`config.mk`:
```
export PLATFORM = ihp-sg13g2
export DESIGN_NAME = fetch_line_buffer
export DESIGN_NICKNAME = d
export VERILOG_FILES = /design/src/rtl/fetch_line_buffer.sv
export SDC_FILE = /design/constraint.sdc
export NUM_CORES = 1
export LEC_CHECK = 0
export BUFFER_PORTS_ARGS = -buffer_cell sg13g2_buf_2
export CAP_MARGIN = 10
export CORE_ASPECT_RATIO = 0.75
export CORE_MARGIN = 25
export CORE_UTILIZATION = 56
export CTS_BUF_LIST = sg13g2_buf_2
export DETAILED_ROUTE_END_ITERATION = 8
export GPL_TIMING_DRIVEN = 1
export PLACE_DENSITY = 0.94
export SLEW_MARGIN = 20
export SYNTH_ARGS = -nofsm -noshare
export SYNTH_HDL_FRONTEND = slang
export SYNTH_SLANG_ARGS = --single-unit
```
`constraint.sdc`:
```
create_clock -name clk -period 1.25 [get_ports clk]
set_input_delay 0.125 -clock clk [delete_from_list [all_inputs] [get_ports clk]]
set_output_delay 0.125 -clock clk [all_outputs]
set_load 0.01 [all_outputs]
```
`src/rtl/fetch_line_buffer.sv`:
```
// Instruction fetch stage: fetches 64-bit lines after a fixed latency and issues 16-bit instructions over valid/ready.
// Optional FETCH_STATS_EN adds a line_fetches capture counter port.
module fetch_line_buffer #(
    parameter int unsigned MEM_LAT  = 5,
    parameter logic [15:0] RESET_PC = 16'h0000
) (
    input  logic        clk,
    input  logic        reset,
    output logic [15:0] mem_addr,
    input  logic [63:0] mem_line,
    output logic        instr_valid,
    input  logic        instr_ready,
    output logic [15:0] instr,
    output logic [15:0] instr_pc,
    input  logic        redirect_valid,
    input  logic [15:0] redirect_pc
`ifdef FETCH_STATS_EN
    ,
    output logic [15:0] line_fetches
`endif
);

    typedef enum logic {S_WAIT = 1'b0, S_ISSUE = 1'b1} state_t;

    localparam logic [3:0]  LAT_LAST = 4'(MEM_LAT - 1);
    localparam logic [15:0] PC_RST   = RESET_PC & 16'hFFFE;

    state_t      state_q, state_d;
    logic [15:0] pc_q, pc_d;
    logic [12:0] tag_q, tag_d;
    logic [63:0] line_q, line_d;
    logic        line_ok_q, line_ok_d;
    logic [3:0]  cnt_q, cnt_d;
    logic        redir_hit;
    logic        capture;

    assign redir_hit = (state_q == S_ISSUE) && line_ok_q && (redirect_pc[15:3] == tag_q);
    // A redirect on the capture edge abandons the in-flight line
    assign capture   = (state_q == S_WAIT) && (cnt_q == LAT_LAST) && !redirect_valid;

    always_ff @(posedge clk) begin
        if (reset) begin
            state_q   <= S_WAIT;
            pc_q      <= PC_RST;
            tag_q     <= '0;
            line_q    <= '0;
            line_ok_q <= 1'b0;
            cnt_q     <= '0;
        end else begin
            state_q   <= state_d;
            pc_q      <= pc_d;
            tag_q     <= tag_d;
            line_q    <= line_d;
            line_ok_q <= line_ok_d;
            cnt_q     <= cnt_d;
        end
    end

    always_comb begin
        state_d   = state_q;
        pc_d      = pc_q;
        tag_d     = tag_q;
        line_d    = line_q;
        line_ok_d = line_ok_q;
        cnt_d     = cnt_q;
        if (redirect_valid) begin
            pc_d = redirect_pc & 16'hFFFE;
            if (!redir_hit) begin
                state_d = S_WAIT;
                cnt_d   = '0;
            end
        end else begin
            case (state_q)
                S_WAIT: begin
                    if (capture) begin
                        line_d    = mem_line;
                        tag_d     = pc_q[15:3];
                        line_ok_d = 1'b1;
                        state_d   = S_ISSUE;
                        cnt_d     = '0;
                    end else begin
                        cnt_d = cnt_q + 4'd1;
                    end
                end
                S_ISSUE: begin
                    if (instr_ready) begin
                        pc_d = pc_q + 16'd2;
                        if (pc_q[2:1] == 2'd3) begin
                            state_d = S_WAIT;
                            cnt_d   = '0;
                        end
                    end
                end
                default: state_d = S_WAIT;
            endcase
        end
    end

    // Outputs decode registered state only
    always_comb begin
        instr_valid = (state_q == S_ISSUE);
        instr_pc    = pc_q;
        mem_addr    = {pc_q[15:3], 3'b000};
        case (pc_q[2:1])
            2'd0:    instr = line_q[63:48];
            2'd1:    instr = line_q[47:32];
            2'd2:    instr = line_q[31:16];
            default: instr = line_q[15:0];
        endcase
    end

`ifdef FETCH_STATS_EN
    logic [15:0] fetches_q;

    always_ff @(posedge clk) begin
        if (reset) begin
            fetches_q <= '0;
        end else if (capture) begin
            fetches_q <= fetches_q + 16'd1;
        end
    end

    assign line_fetches = fetches_q;
`endif

endmodule

```
# Yosys cells after proc, flatten, opt, wreduce, memory -nomap -nowiden
# Cells that the tools add are included.
# totals
reg_bits	99
in_bits	84
output_inout_bits	49
word_cells	48
# op_classes
n_addsub	2
n_eq_ne	8
mux	16
n_bitwise	2
n_reduce_logical	13
# op_table
operator	n
$mux 16	3
$pmux 16 s3	1
$mux 4	5
$add 16x2->16 const B	1
$eq 13x13->1	1
$pmux 4 s2	1
$reduce_and 3->1	2
$mux 1	5
$add 4x1->4 const B	1
$eq 2x2->1 const B	2
$eq 4x3->1 const B	1
$logic_and 1x1->1	4
$reduce_and 2->1	2
$reduce_bool 2->1	2
$ne 3x2->1 const B	1
$ne 3x3->1 const B	1
$eq 2x1->1 const B	1
$logic_not 2->1	1
$ne 2x2->1 const B	1
$not 1->1	2
$pmux 1 s2	1
$reduce_or 2->1	1
$logic_not 1->1	1

# Depth between registers and ports, before layout
# Gate-level depths: netlist of the first run.
# depth
ltp_word	6
ltp_mapped	8
mapped_depth_nobuf	4

# Least setup slack after synthesis of the first run
# Ideal clock, no wire load.
# synth_path
path_type	reg-to-reg
startpoint	reg state_q, in the netlist instr_valid
endpoint	reg pc_q[10], in the netlist instr_pc[10]
t_arrival_ns	0.924
required_time_ns	1.120
slack_ns	0.196
path_stages_with_launch	7
path_buffers	2
path_cell_list	dfrbpq_1 > buf_8 > nand4_1 > buf_4 > nor4_1 > mux2_1 > nor3_1
# synth_between
elab_chain_cells	2
# synth_lines
item	line	rtl
start: declaration	28	state_t state_q, state_d;
start signal: assignment	50	state_q <= state_d;
$reduce_bool 2->1 (no source line)	-	
$reduce_and 2->1 (no source line)	-	
end signal: assignment	51	pc_q <= pc_d;
end: declaration	29	logic [15:0] pc_q, pc_d;
# No other way between the ends.
# A chain may end at the register's enable or synchronous reset.

# Final worst setup path of the first run
# layout_path
startpoint	reg tag_q[7]
endpoint	reg cnt_q[0]
# layout_between
elab_chain_cells	4
# layout_lines
item	line	rtl
start: declaration	30	logic [12:0] tag_q, tag_d;
start signal: assignment	52	tag_q <= tag_d;
$eq 13x13->1	37	assign redir_hit = (state_q == S_ISSUE) && line_ok_q && (redirect_pc[15:3] == tag_q);
$logic_and 1x1->1	37	
$ne 2x2->1 (no source line)	-	
$reduce_and 3->1 (no source line)	-	
end signal: assignment	55	cnt_q <= cnt_d;
end: declaration	33	logic [3:0] cnt_q, cnt_d;
# No other way between the ends.

==> key figures, run 1 <==
Run status
  • Status: finished, violations left
  • Failing checks: fanout limit, setup timing

Global routing
  • GRT Total Usage: between 10% and 20%
  • Grt Metal3 use: roughly 14%
  • GRT busiest layer: Metal2
  • Metal2 usage: between 20% and 30%
  • First-pass GRT wire length: just over 40 mm
  • Metal4 usage: under 10%
  • Vias in the first global route: 5414
  • Number of antenna violations at the first check in global routing: 0
  • Pin count of the biggest net entering global routing: 17
  • Gr ovfl total: 0

Pwr
  • Leak Pwr: 333 nW
  • Worst VDD drop: around 0.0054 V
  • Cell area power density: about 450 nW/um^2

Timing
  • TNS Setup: -229 ps
  • Count of final max-slew check failures: 0
  • Fmax: approximately 760 MHz
  • Final Skew: between 20 and 25 ps
  • # setup viols final: 8
  • Setup ws final: -59.9 ps
  • Max-fanout violation count: 1
  • Minimum clock period: between 1000 and 1500 ps
  • Worst-Margin Slew: about 220 ps
  • Max_slew headroom: 91.4%
  • Fin. Hold Viols: 0
  • Unrepaired setup endpoints after global routing: true
  • Final hold slack: approximately 87 ps
  • Final period utilization: 105%

Die
  • Die area: between 30000 and 40000 sq um
  • # Taps: 0
  • Horiz. Die Dim: about 200 microns
  • Initial Utilization: 58.8%
  • Core Region: approximately 17000 sq um
  • Rows: 29
  • Overall die height: between 150 and 200 microns
  • Io pins: around 130

Setup path
  • CP Class: reg -> reg
  • Worst endpoint required time: 1470 ps
  • Crit-path max FO: 3
  • WP data arrival: 1530 ps
  • Crit. End Element: register
  • Setup crit start kind: register

Cells and area
  • Share of cells above drive strength 1: approximately 25%
  • Net count, final: ~1000
  • Final Util: between 70 and 80%
  • Layout area overhead: 35.3%
  • Ant. Diodes: 0

Synthesis
  • Syn_area_per_cell: ~18 sq um
  • Count of cell types in the netlist: 34
  • Synth area leaders: dfrbpq_1 (49%), nand2_1 (11%), a21oi_1 (7.2%)
  • Post-Syn Area: 9800 sq um
  • Seq/Total Area, Yosys: about half
  • Syn Inst Count: 558
  • Largest area contributor in the netlist: dfrbpq_1
  • Register bit count reported by yosys: 98
  • Synth top area share: 49.0%
  • Syn. warnings: 1

Run
  • Max-cap viol count: 0

CTS
  • H-Tree Depth: 4
  • Clock Pin Slew Worst Setup and Hold Paths: ~100 ps
  • CTS sink cnt: between 90 and 100
  • Root buf cell: buf_2
  • Clk buf depth: 2
  • CTS tree: done
  • CTS Buf Count: 17
  • Worst-skew pair later-pin latency: ~380 ps

Drt
  • Vias: a little under 6000
  • Wire per inst: 32.6 microns
  • Initial drt markers: roughly 800
  • Vias/cell: around 6.4
  • DRC violations left: 0
  • Routed WL: about 30 mm
  • DR pass1 iterations: 5
  • Post-route ant nets: 0

Hold path
  • Worst min path class: in -> reg

Placed design
  • IO buf count: 127
  • Post-detail-place hpwl: 18.2 mm
  • RD Place Congestion: 0.544
per-layer routing:
metal | part of all wire [%] | wire [microns]
Metal5 | 0.24 | 71
Metal3 | 36 | 10900
Metal2 | 50 | 15100
Metal4 | 13 | 3880
where the power goes:
part	internal (mW)	total [mW]	switching, mW
Sequential	4.21	4.24	0.0327
Clock	0.302	1.11	0.811
Combinational	0.358	0.648	0.290
placed cells by master (no fill, tap or decap), types with 3 or more instances in the layout:
| master | count |
|---|---|
| nand4_1 | 4 |
| or2_1 | 4 |
| nor4_2 | 7 |
| nand2_1 | 149 |
| a221oi_1 | 3 |
| nor4_1 | 3 |
| a21oi_1 | 78 |
| a21oi_2 | 20 |
| nor3_1 | 9 |
| dfrbpq_1 | 93 |
| xnor2_1 | 5 |
| dfrbpq_2 | 5 |
| buf_2 | 156 |
| buf_8 | 6 |
| dlygate4sd3_1 | 80 |
| buf_1 | 58 |
| and4_1 | 5 |
| inv_1 | 27 |
| buf_4 | 6 |
| xor2_1 | 16 |
| nor2_1 | 14 |
| nand3_1 | 8 |
| nand2_2 | 21 |
| and2_1 | 4 |
| tiehi | 98 |
| mux4_1 | 16 |
| o21ai_1 | 7 |
| tielo | 4 |
through the flow:
stage	instances	cell area (sq um)	power (mW)	worst slack, ps
finish	919	13300	6.00	-59.9
global route	919	13300	6.12	-110
CTS	899	13100	5.85	6.32
detailed placement	788	11400	4.76	27.3
global placement	788	11400	4.74	128
floorplan	658	10500	4.58	196
cells by family (layout without fill, tap and decap cells):
| logic type | count (synthesis) | after routing | synth area share (%) |
|---|---|---|---|
| AND/OR/NAND/NOR | 235 | 235 | 20.6 |
| AO/OA/AOI/OAI | 110 | 110 | 11.5 |
| flip-flops | 98 | 98 | 49.0 |
| buffers and inverters | 74 | 335 | 9.03 |
| XOR/XNOR | 21 | 21 | 3.11 |
| multiplexers | 18 | 18 | 6.59 |
| other | 2 | 102 | 0.148 |
layout make-up:
class / instances / area, sq um
clock inverters: 14 / 76.2
flip-flops and latches: 98 / 4810
multi-input cells: 384 / 4110
inverters: 13 / 70.8
clock buffers: 17 / 154
tie cells: 102 / 740
fillers: 547 / 3410
repair buffers: 291 / 3310
critical path: stages, from the launching register on:
cell	delay, ps
dfrbpq_1	230
xor2_1	120
nor4_2	210
nand4_1	240
buf_2	150
a221oi_1	190
final timing paths:
kind | start | end | slack (ps) | cells after the start
setup / recovery | tag_q[7] | cnt_q[0] | -60 | 5
hold / removal | redirect_valid | cnt_q[3] | 90 | 5
setup reg to reg | tag_q[7] | cnt_q[0] | -60 | 5
hold reg to reg | line_q[63] | line_q[63] | 310 | 2
Yosys cell counts:
master and instances:
dfrbpq_1 98, mux4_1 16, tiehi 1, or2_1 4, a21oi_1 78, buf_2 9, nor3_2 2, nand3_1 8
xnor2_1 5, buf_8 13, a22oi_1 1, nand2_2 20, a221oi_1 3, inv_1 13, nor2b_1 2, and4_1 5
mux2_1 2, nor4_1 3, tielo 1, nor3_1 9, nor2_1 14, buf_1 32, a21oi_2 20, nor4_2 7
xor2_1 16, nor2_2 1, nand4_1 4, o21ai_1 7, and3_1 2, buf_16 3, buf_4 4, nand2_1 150
and2_1 4, a21o_1 1
registers in the layout (all words and copies together) (netlist names):
register and cells:
instr_valid 1, cnt_q 4, line_ok_q 1, tag_q 13, line_q 64, instr_pc 15
what timing repair did:
| item | CTS | global route |
|---|---|---|
| hold buffers | 80 | 0 |
| hold endpoints to repair | 79 | 0 |
| setup endpoints to repair | 17 | 98 |
| setup buffers | 0 | 20 |
| pin swaps | 0 | 10 |
| gates resized for setup | 18 | 18 |
No activity file was read; power rests on OpenSTA's default activity.
==> run 2: changes to the inputs <==
Settings changed: CORE_MARGIN 25 to 22, PLACE_DENSITY 0.94 to not set, PLACE_DENSITY_LB_ADDON set to 0.2, REMOVE_ABC_BUFFERS set to 1.
==> key figures, run 2 (synthesis gave the netlist of run 1 again) <==
Run status
  • Status: finished, violations left (unchanged)
  • Failing checks: fanout limit (was fanout limit, setup timing)

Pwr
  • Worst VDD drop: 0.0130 V (was 0.00538 V)
  • Cell Int Power: 4.87 mW (about the same)
  • Sequential power share: 72.9% (was 70.7%)
  • Cell area power density: 441 nW/um^2 (was 452 nW/um^2)
  • Gate power share: 10.2% (was 10.8%)
  • Leak Pwr: 349 nW (was 333 nW)
  • Sw Share: 16.4% (was 18.9%)
  • Net Sw Power: 957 uW (was 1.13 mW)
  • Clock share of power: 16.9% (was 18.6%)

Drt
  • Vias: 4792 (was 5857)
  • Initial drt markers: 248 (was 779)
  • Vias/cell: 5.27 (was 6.37)
  • DR pass1 iterations: 4 (was 5)
  • DRC violations left: 0 (unchanged)
  • Post-route ant nets: 0 (unchanged)
  • Wire per inst: 23.8 microns (was 32.6 microns)
  • Routed WL: 21.6 mm (was 29.9 mm)

Die
  • Io pins: 133 (unchanged)
  • Overall die height: 159 microns (was 165 microns)
  • Die area: 31200 sq um (was 33400 sq um)
  • Initial Utilization: 56.6% (was 58.8%)
  • Core Region: 17300 sq um (was 16700 sq um)
  • Horiz. Die Dim: 197 microns (was 203 microns)
  • Rows: 30 (was 29)
  • # Taps: 0 (unchanged)

Global routing
  • Pin count of the biggest net entering global routing: 17 (unchanged)
  • Number of antenna violations at the first check in global routing: 0 (unchanged)
  • Gr ovfl total: 0 (unchanged)
  • First-pass GRT wire length: 33.2 mm (was 40.8 mm)
  • GRT Total Usage: 9.22% (was 10.8%)
  • Vias in the first global route: 4907 (was 5414)

Setup path
  • Setup crit start kind: register (unchanged)
  • Crit. End Element: output port (was register)
  • Worst reg-to-reg setup slack: 60 ps (was -60 ps)
  • CP Buf/Inv Count: 3 (was 1)
  • Crit-path max FO: 6 (was 3)
  • Critical-path top delay cell: mux4_1 (was nand4_1)
  • CP Class: reg -> out (was reg -> reg)
  • Worst endpoint required time: 1120 ps (was 1470 ps)
  • Crit path cell chain: buf_16, buf_16, mux4_1, buf_2 (was xor2_1, nor4_2, nand4_1, buf_2, a221oi_1)
  • WP data arrival: 1090 ps (was 1530 ps)
  • Most used cell, CP: buf_16
  • Max incr delay on CP: 240 ps (about the same)
  • CP top delay family: buffers and inverters (was simple AND/OR/NAND/NOR gates)

Placed design
  • RD Place Congestion: 0.541 (was 0.544)
  • Area post-placement: 11500 sq um (was 11400 sq um)
  • Cells after DPL: 794 (was 788)
  • IO buf count: 127 (unchanged)
  • Post-detail-place hpwl: 16.0 mm (was 18.2 mm)

CTS
  • Root buf cell: buf_2 (unchanged)
  • Clk buf depth: 2 (unchanged)
  • CTS Buf Count: 17 (unchanged)
  • CTS tree: done (unchanged)
  • Clock Pin Slew Worst Setup and Hold Paths: 80 ps (was 100 ps)
  • Worst-skew pair later-pin latency: 340 ps (was 380 ps)
  • CTS sink cnt: 98 (unchanged)
  • H-Tree Depth: 4 (unchanged)

Timing
  • Final period utilization: 96.9% (was 105%)
  • Worst-Margin Slew: 233 ps (was 215 ps)
  • Count of final max-slew check failures: 0 (unchanged)
  • Max_slew headroom: 90.7% (was 91.4%)
  • Max-fanout violation count: 1 (unchanged)
  • Fin. Hold Viols: 0 (unchanged)
  • Final Skew: 10.1 ps (was 21.9 ps)
  • # setup viols final: 0 (was 8)
  • Unrepaired setup endpoints after global routing: true (unchanged)
  • Minimum clock period: 1210 ps (was 1310 ps)
  • Fmax: 826 MHz (was 763 MHz)

Cells and area
  • Net count, final: 981 (was 991)
  • Multi-input gate area: 4110 sq um (about the same)
  • Biggest register: line_q (unchanged)
  • Commonest non-fill, non-tap cell in the layout: buf_2 (unchanged)
  • Design Area, Final: 13200 sq um (was 13300 sq um)
  • Register Area: 4810 sq um (about the same)
  • Ant. Diodes: 0 (unchanged)
  • Most frequent cells in the layout: buf_2 (155), nand2_1 (150), tiehi (98) (was buf_2 (156), nand2_1 (149), tiehi (98))
  • Non-Filler Instances: 909 (was 919)
  • Share of cells above drive strength 1: 25.2% (was 24.7%)
  • FILL cells: 726 (was 547)
  • Layout area overhead: 35.0% (was 35.3%)
  • Max FFs per register: 64 (unchanged)

Run
  • Max-cap viol count: 0 (unchanged)

Hold path
  • Worst min path class: in -> reg (unchanged)
[run 2: cell count changes in the layout (fill, tap and decap cells not counted), sizes merged]
cell	change
buf	-9
dlygate4sd3	-1
[run 2: path summary, 6_finish.rpt]
check,startpoint,to,cells after the start
setup / recovery,instr_pc[2],instr[5],4
hold / removal,reset,line_q[22],3
setup reg to reg,cnt_q[3],line_q[55],7
hold reg to reg,line_q[48],line_q[48],2
[run 2: final cells by class]
type,instances,share of cell area (%)
flip-flops and latches,98,36.3
multi-input cells,384,31.1
repair buffers,281,24.7
tie cells,102,5.60
clock buffers,17,1.17
clock inverters,14,0.576
inverters,13,0.535
[run 2: worst register-to-register path: cells and delay by family (launching register included)]
kind            cells  stage delay (ps)
buf+inv             3              320
compound gates      1               80
flops               1              240
simple gates        3              420
[run 2: power groups by stage]
stage | logic [mW] | clock network [mW] | registers [mW]
6_report | 0.597 | 0.983 | 4.25
5_1_grt | 0.641 | 1.12 | 4.24
4_1_cts | 0.580 | 1.02 | 4.25
3_5_place_dp | 0.413 | 0 | 4.35
3_3_place_gp | 0.405 | 0 | 4.34
2_1_floorplan | 0.159 | 0 | 4.37
[run 2: layer usage]
metal,up-vias,GRT usage [%],routed length (microns)
Metal1,2540,-,-
Metal2,2133,24.1,12000
Metal3,117,13.9,8930
Metal4,2,0.0707,677
Metal5,-,0,21
[run 2: timing repair]
item / CTS / global route
hold endpoints to repair: 78 / 1
pin swaps: 1 / 1
setup endpoints to repair: 35 / 56
hold buffers: 78 / 1
gates resized for setup: 25 / 6
setup buffers: 1 / 4
[run 2: per-stage QoR]
stage                     util, %  TNS (ps)  hold slack, ps  worst slack [ps]  total power, mW
final                        76.4         0             101              39.3             5.83
after CTS                    76.0         0            13.8             0.184             5.84
after floorplan                 -    -78530             175              -958             4.53
after global routing         76.4      -549            48.5             -52.0             6.00
after detailed placement     66.3     -1890             290              -140             4.76
after global placement       66.3         0             285              23.9             4.75
==> run 3: changes to the inputs <==
Settings changed: CORE_UTILIZATION 56 to 51.
Clock period 1.25 ns to 1.1 ns, I/O delays scaled along.
==> key figures, run 3 (synthesis gave the netlist of run 1 again) <==
Timing
  • Minimum clock period: ~1200 ps
  • Max-fanout violation count: 1 (unchanged)
  • Final Skew: 10.5 ps (was 10.1 ps)
  • Count of final max-slew check failures: 0 (unchanged)
  • Final period utilization: 110%
  • Fmax: just over 800 MHz
  • Setup ws final: -115 ps (was 39.3 ps)
  • Fin. Hold Viols: 0 (unchanged)
  • Max_slew headroom: 92.0% (was 90.7%)
  • TNS Setup: -1430 ps (was 0 ps)
  • Unrepaired setup endpoints after global routing: true (unchanged)
  • # setup viols final: 18 (was 0)
  • Worst-Margin Slew: 200 ps (was 233 ps)

Run
  • Max-cap viol count: 0 (unchanged)

CTS
  • Root buf cell: buf_2 (unchanged)
  • Clk buf depth: 2 (unchanged)
  • CTS sink cnt: 98 (unchanged)
  • H-Tree Depth: 4 (unchanged)
  • Worst-skew pair later-pin latency: 370 ps (was 340 ps)
  • CTS Buf Count: 17 (unchanged)
  • CTS tree: done (unchanged)
  • Clock Pin Slew Worst Setup and Hold Paths: 80 ps (about the same)

Drt
  • DR pass1 iterations: 4 (unchanged)
  • Post-route ant nets: 0 (unchanged)
  • Initial drt markers: 198 (was 248)
  • Vias/cell: 5.23 (was 5.27)
  • Wire per inst: 24.1 microns (was 23.8 microns)
  • Vias: 4892 (was 4792)
  • Routed WL: 22.5 mm (was 21.6 mm)
  • DRC violations left: 0 (unchanged)

Cells and area
  • Biggest register: line_q (unchanged)
  • Commonest non-fill, non-tap cell in the layout: buf_2 (unchanged)
  • Layout area overhead: 42.7% (was 35.0%)
  • Most frequent cells in the layout: buf_2 (159), nand2_1 (135), tiehi (98) (was buf_2 (155), nand2_1 (150), tiehi (98))
  • Non-Filler Instances: 935 (was 909)
  • Net count, final: 1007 (was 981)
  • Max FFs per register: 64 (unchanged)
  • Ant. Diodes: 0 (unchanged)
  • Share of cells above drive strength 1: 30.8% (was 25.2%)

Setup path
  • Max incr delay on CP: 230 ps (was 240 ps)
  • Worst endpoint required time: 990 ps (was 1120 ps)
  • Critical-path top delay cell: dfrbpq_2 (was mux4_1)
  • Crit-path max FO: 7 (was 6)
  • Crit path cell chain: buf_16, buf_16, mux4_1, buf_2 (unchanged)
  • Most used cell, CP: buf_16 (unchanged)
  • WP data arrival: 1100 ps (was 1090 ps)
  • Setup crit start kind: register (unchanged)
  • CP Class: reg -> out (unchanged)
  • Crit. End Element: output port (unchanged)

Global routing
  • First-pass GRT wire length: 35.0 mm (was 33.2 mm)
  • GRT Total Usage: 9.16% (was 9.22%)
  • Metal4 usage: 0.109% (was 0.0707%)
  • Gr ovfl total: 0 (unchanged)
  • Vias in the first global route: 5267 (was 4907)
  • Metal2 usage: 23.6% (was 24.1%)
  • Grt Metal3 use: 14.2% (was 13.9%)
  • Number of antenna violations at the first check in global routing: 0 (unchanged)
  • Pin count of the biggest net entering global routing: 17 (unchanged)
  • GRT busiest layer: Metal2 (unchanged)

Pwr
  • Power, Total: 6.69 mW (was 5.83 mW)
  • Leak Pwr: 403 nW (was 349 nW)
  • Cell area power density: 478 nW/um^2 (was 441 nW/um^2)
  • Worst VDD drop: 0.00986 V (was 0.0130 V)

Placed design
  • RD Place Congestion: 0.535 (was 0.541)
  • IO buf count: 127 (unchanged)
  • Post-detail-place hpwl: 16.9 mm (was 16.0 mm)
  • DP Worst Slack: -33.0 ps (was -140 ps)
  • Cells after DPL: 812 (was 794)

Die
  • Horiz. Die Dim: 204 microns (was 197 microns)
  • Overall die height: 164 microns (was 159 microns)
  • Rows: 31 (was 30)
  • Die area: 33500 sq um (was 31200 sq um)
  • # Taps: 0 (unchanged)
  • Initial Utilization: 52.3% (was 56.6%)
  • Io pins: 133 (unchanged)
  • Core Region: 18700 sq um (was 17300 sq um)

Run status
  • Failing checks: fanout limit, setup timing (was fanout limit)
  • Status: finished, violations left (unchanged)

Hold path
  • Worst min path class: in -> reg (unchanged)
-- run 3: worst max-delay path, delay by kind of cell, from the launching register on --
kind,cells,cell delay (ps)
buf+inv,3,270
flops,1,230
mux,1,230
-- run 3: per-stage QoR --
step                      area, sq um  hold slack [ps]  utilization (%)
after CTS                       13500             42.1             72.0
after floorplan                  9710              160                -
after global routing            14000             10.0             74.7
after global placement          11700              276             62.5
after detailed placement        11700              279             62.5
final                           14000             52.4             74.7
-- run 3: what timing repair did --
| item | 4_1_cts | 5_1_grt |
|---|---|---|
| pin swaps | 3 | 23 |
| hold endpoints to repair | 79 | 0 |
| hold buffers | 79 | 0 |
| setup endpoints to repair | 57 | 110 |
| setup buffers | 4 | 10 |
| gates resized for setup | 34 | 69 |
-- run 3: report_power, final --
part / switching, mW / total, mW / internal, mW
logic: 0.301 / 0.722 / 0.421
registers: 0.0262 / 4.82 / 4.80
clock network: 0.803 / 1.15 / 0.342
total: 1.13 / 6.69 / 5.56
-- run 3: layout make-up --
cell class,count,area [sq um]
Inverter,13,70.8
Fill cell,805,4740
Multi-Input combinational cell,384,4250
Clock buffer,17,154
Timing Repair Buffer,307,3880
Tie cell,102,740
Clock inverter,14,76.2
Sequential cell,98,4810
-- run 3: worst paths after layout --
kind | start | endpoint | slack [ps] | depth (start not counted)
max | instr_pc[2] | instr[3] | -110 | 4
min reg2reg | line_q[18] | line_q[18] | 310 | 2
max reg2reg | instr_valid | line_q[6] | 0 | 9
min | reset | cnt_q[2] | 50 | 3
-- run 3: per-layer routing --
layer / wire length [microns] / up-vias
Metal5: 0 / -
Metal4: 557 / 0
Metal3: 9490 / 99
Metal2: 12500 / 2193
Metal1: - / 2600
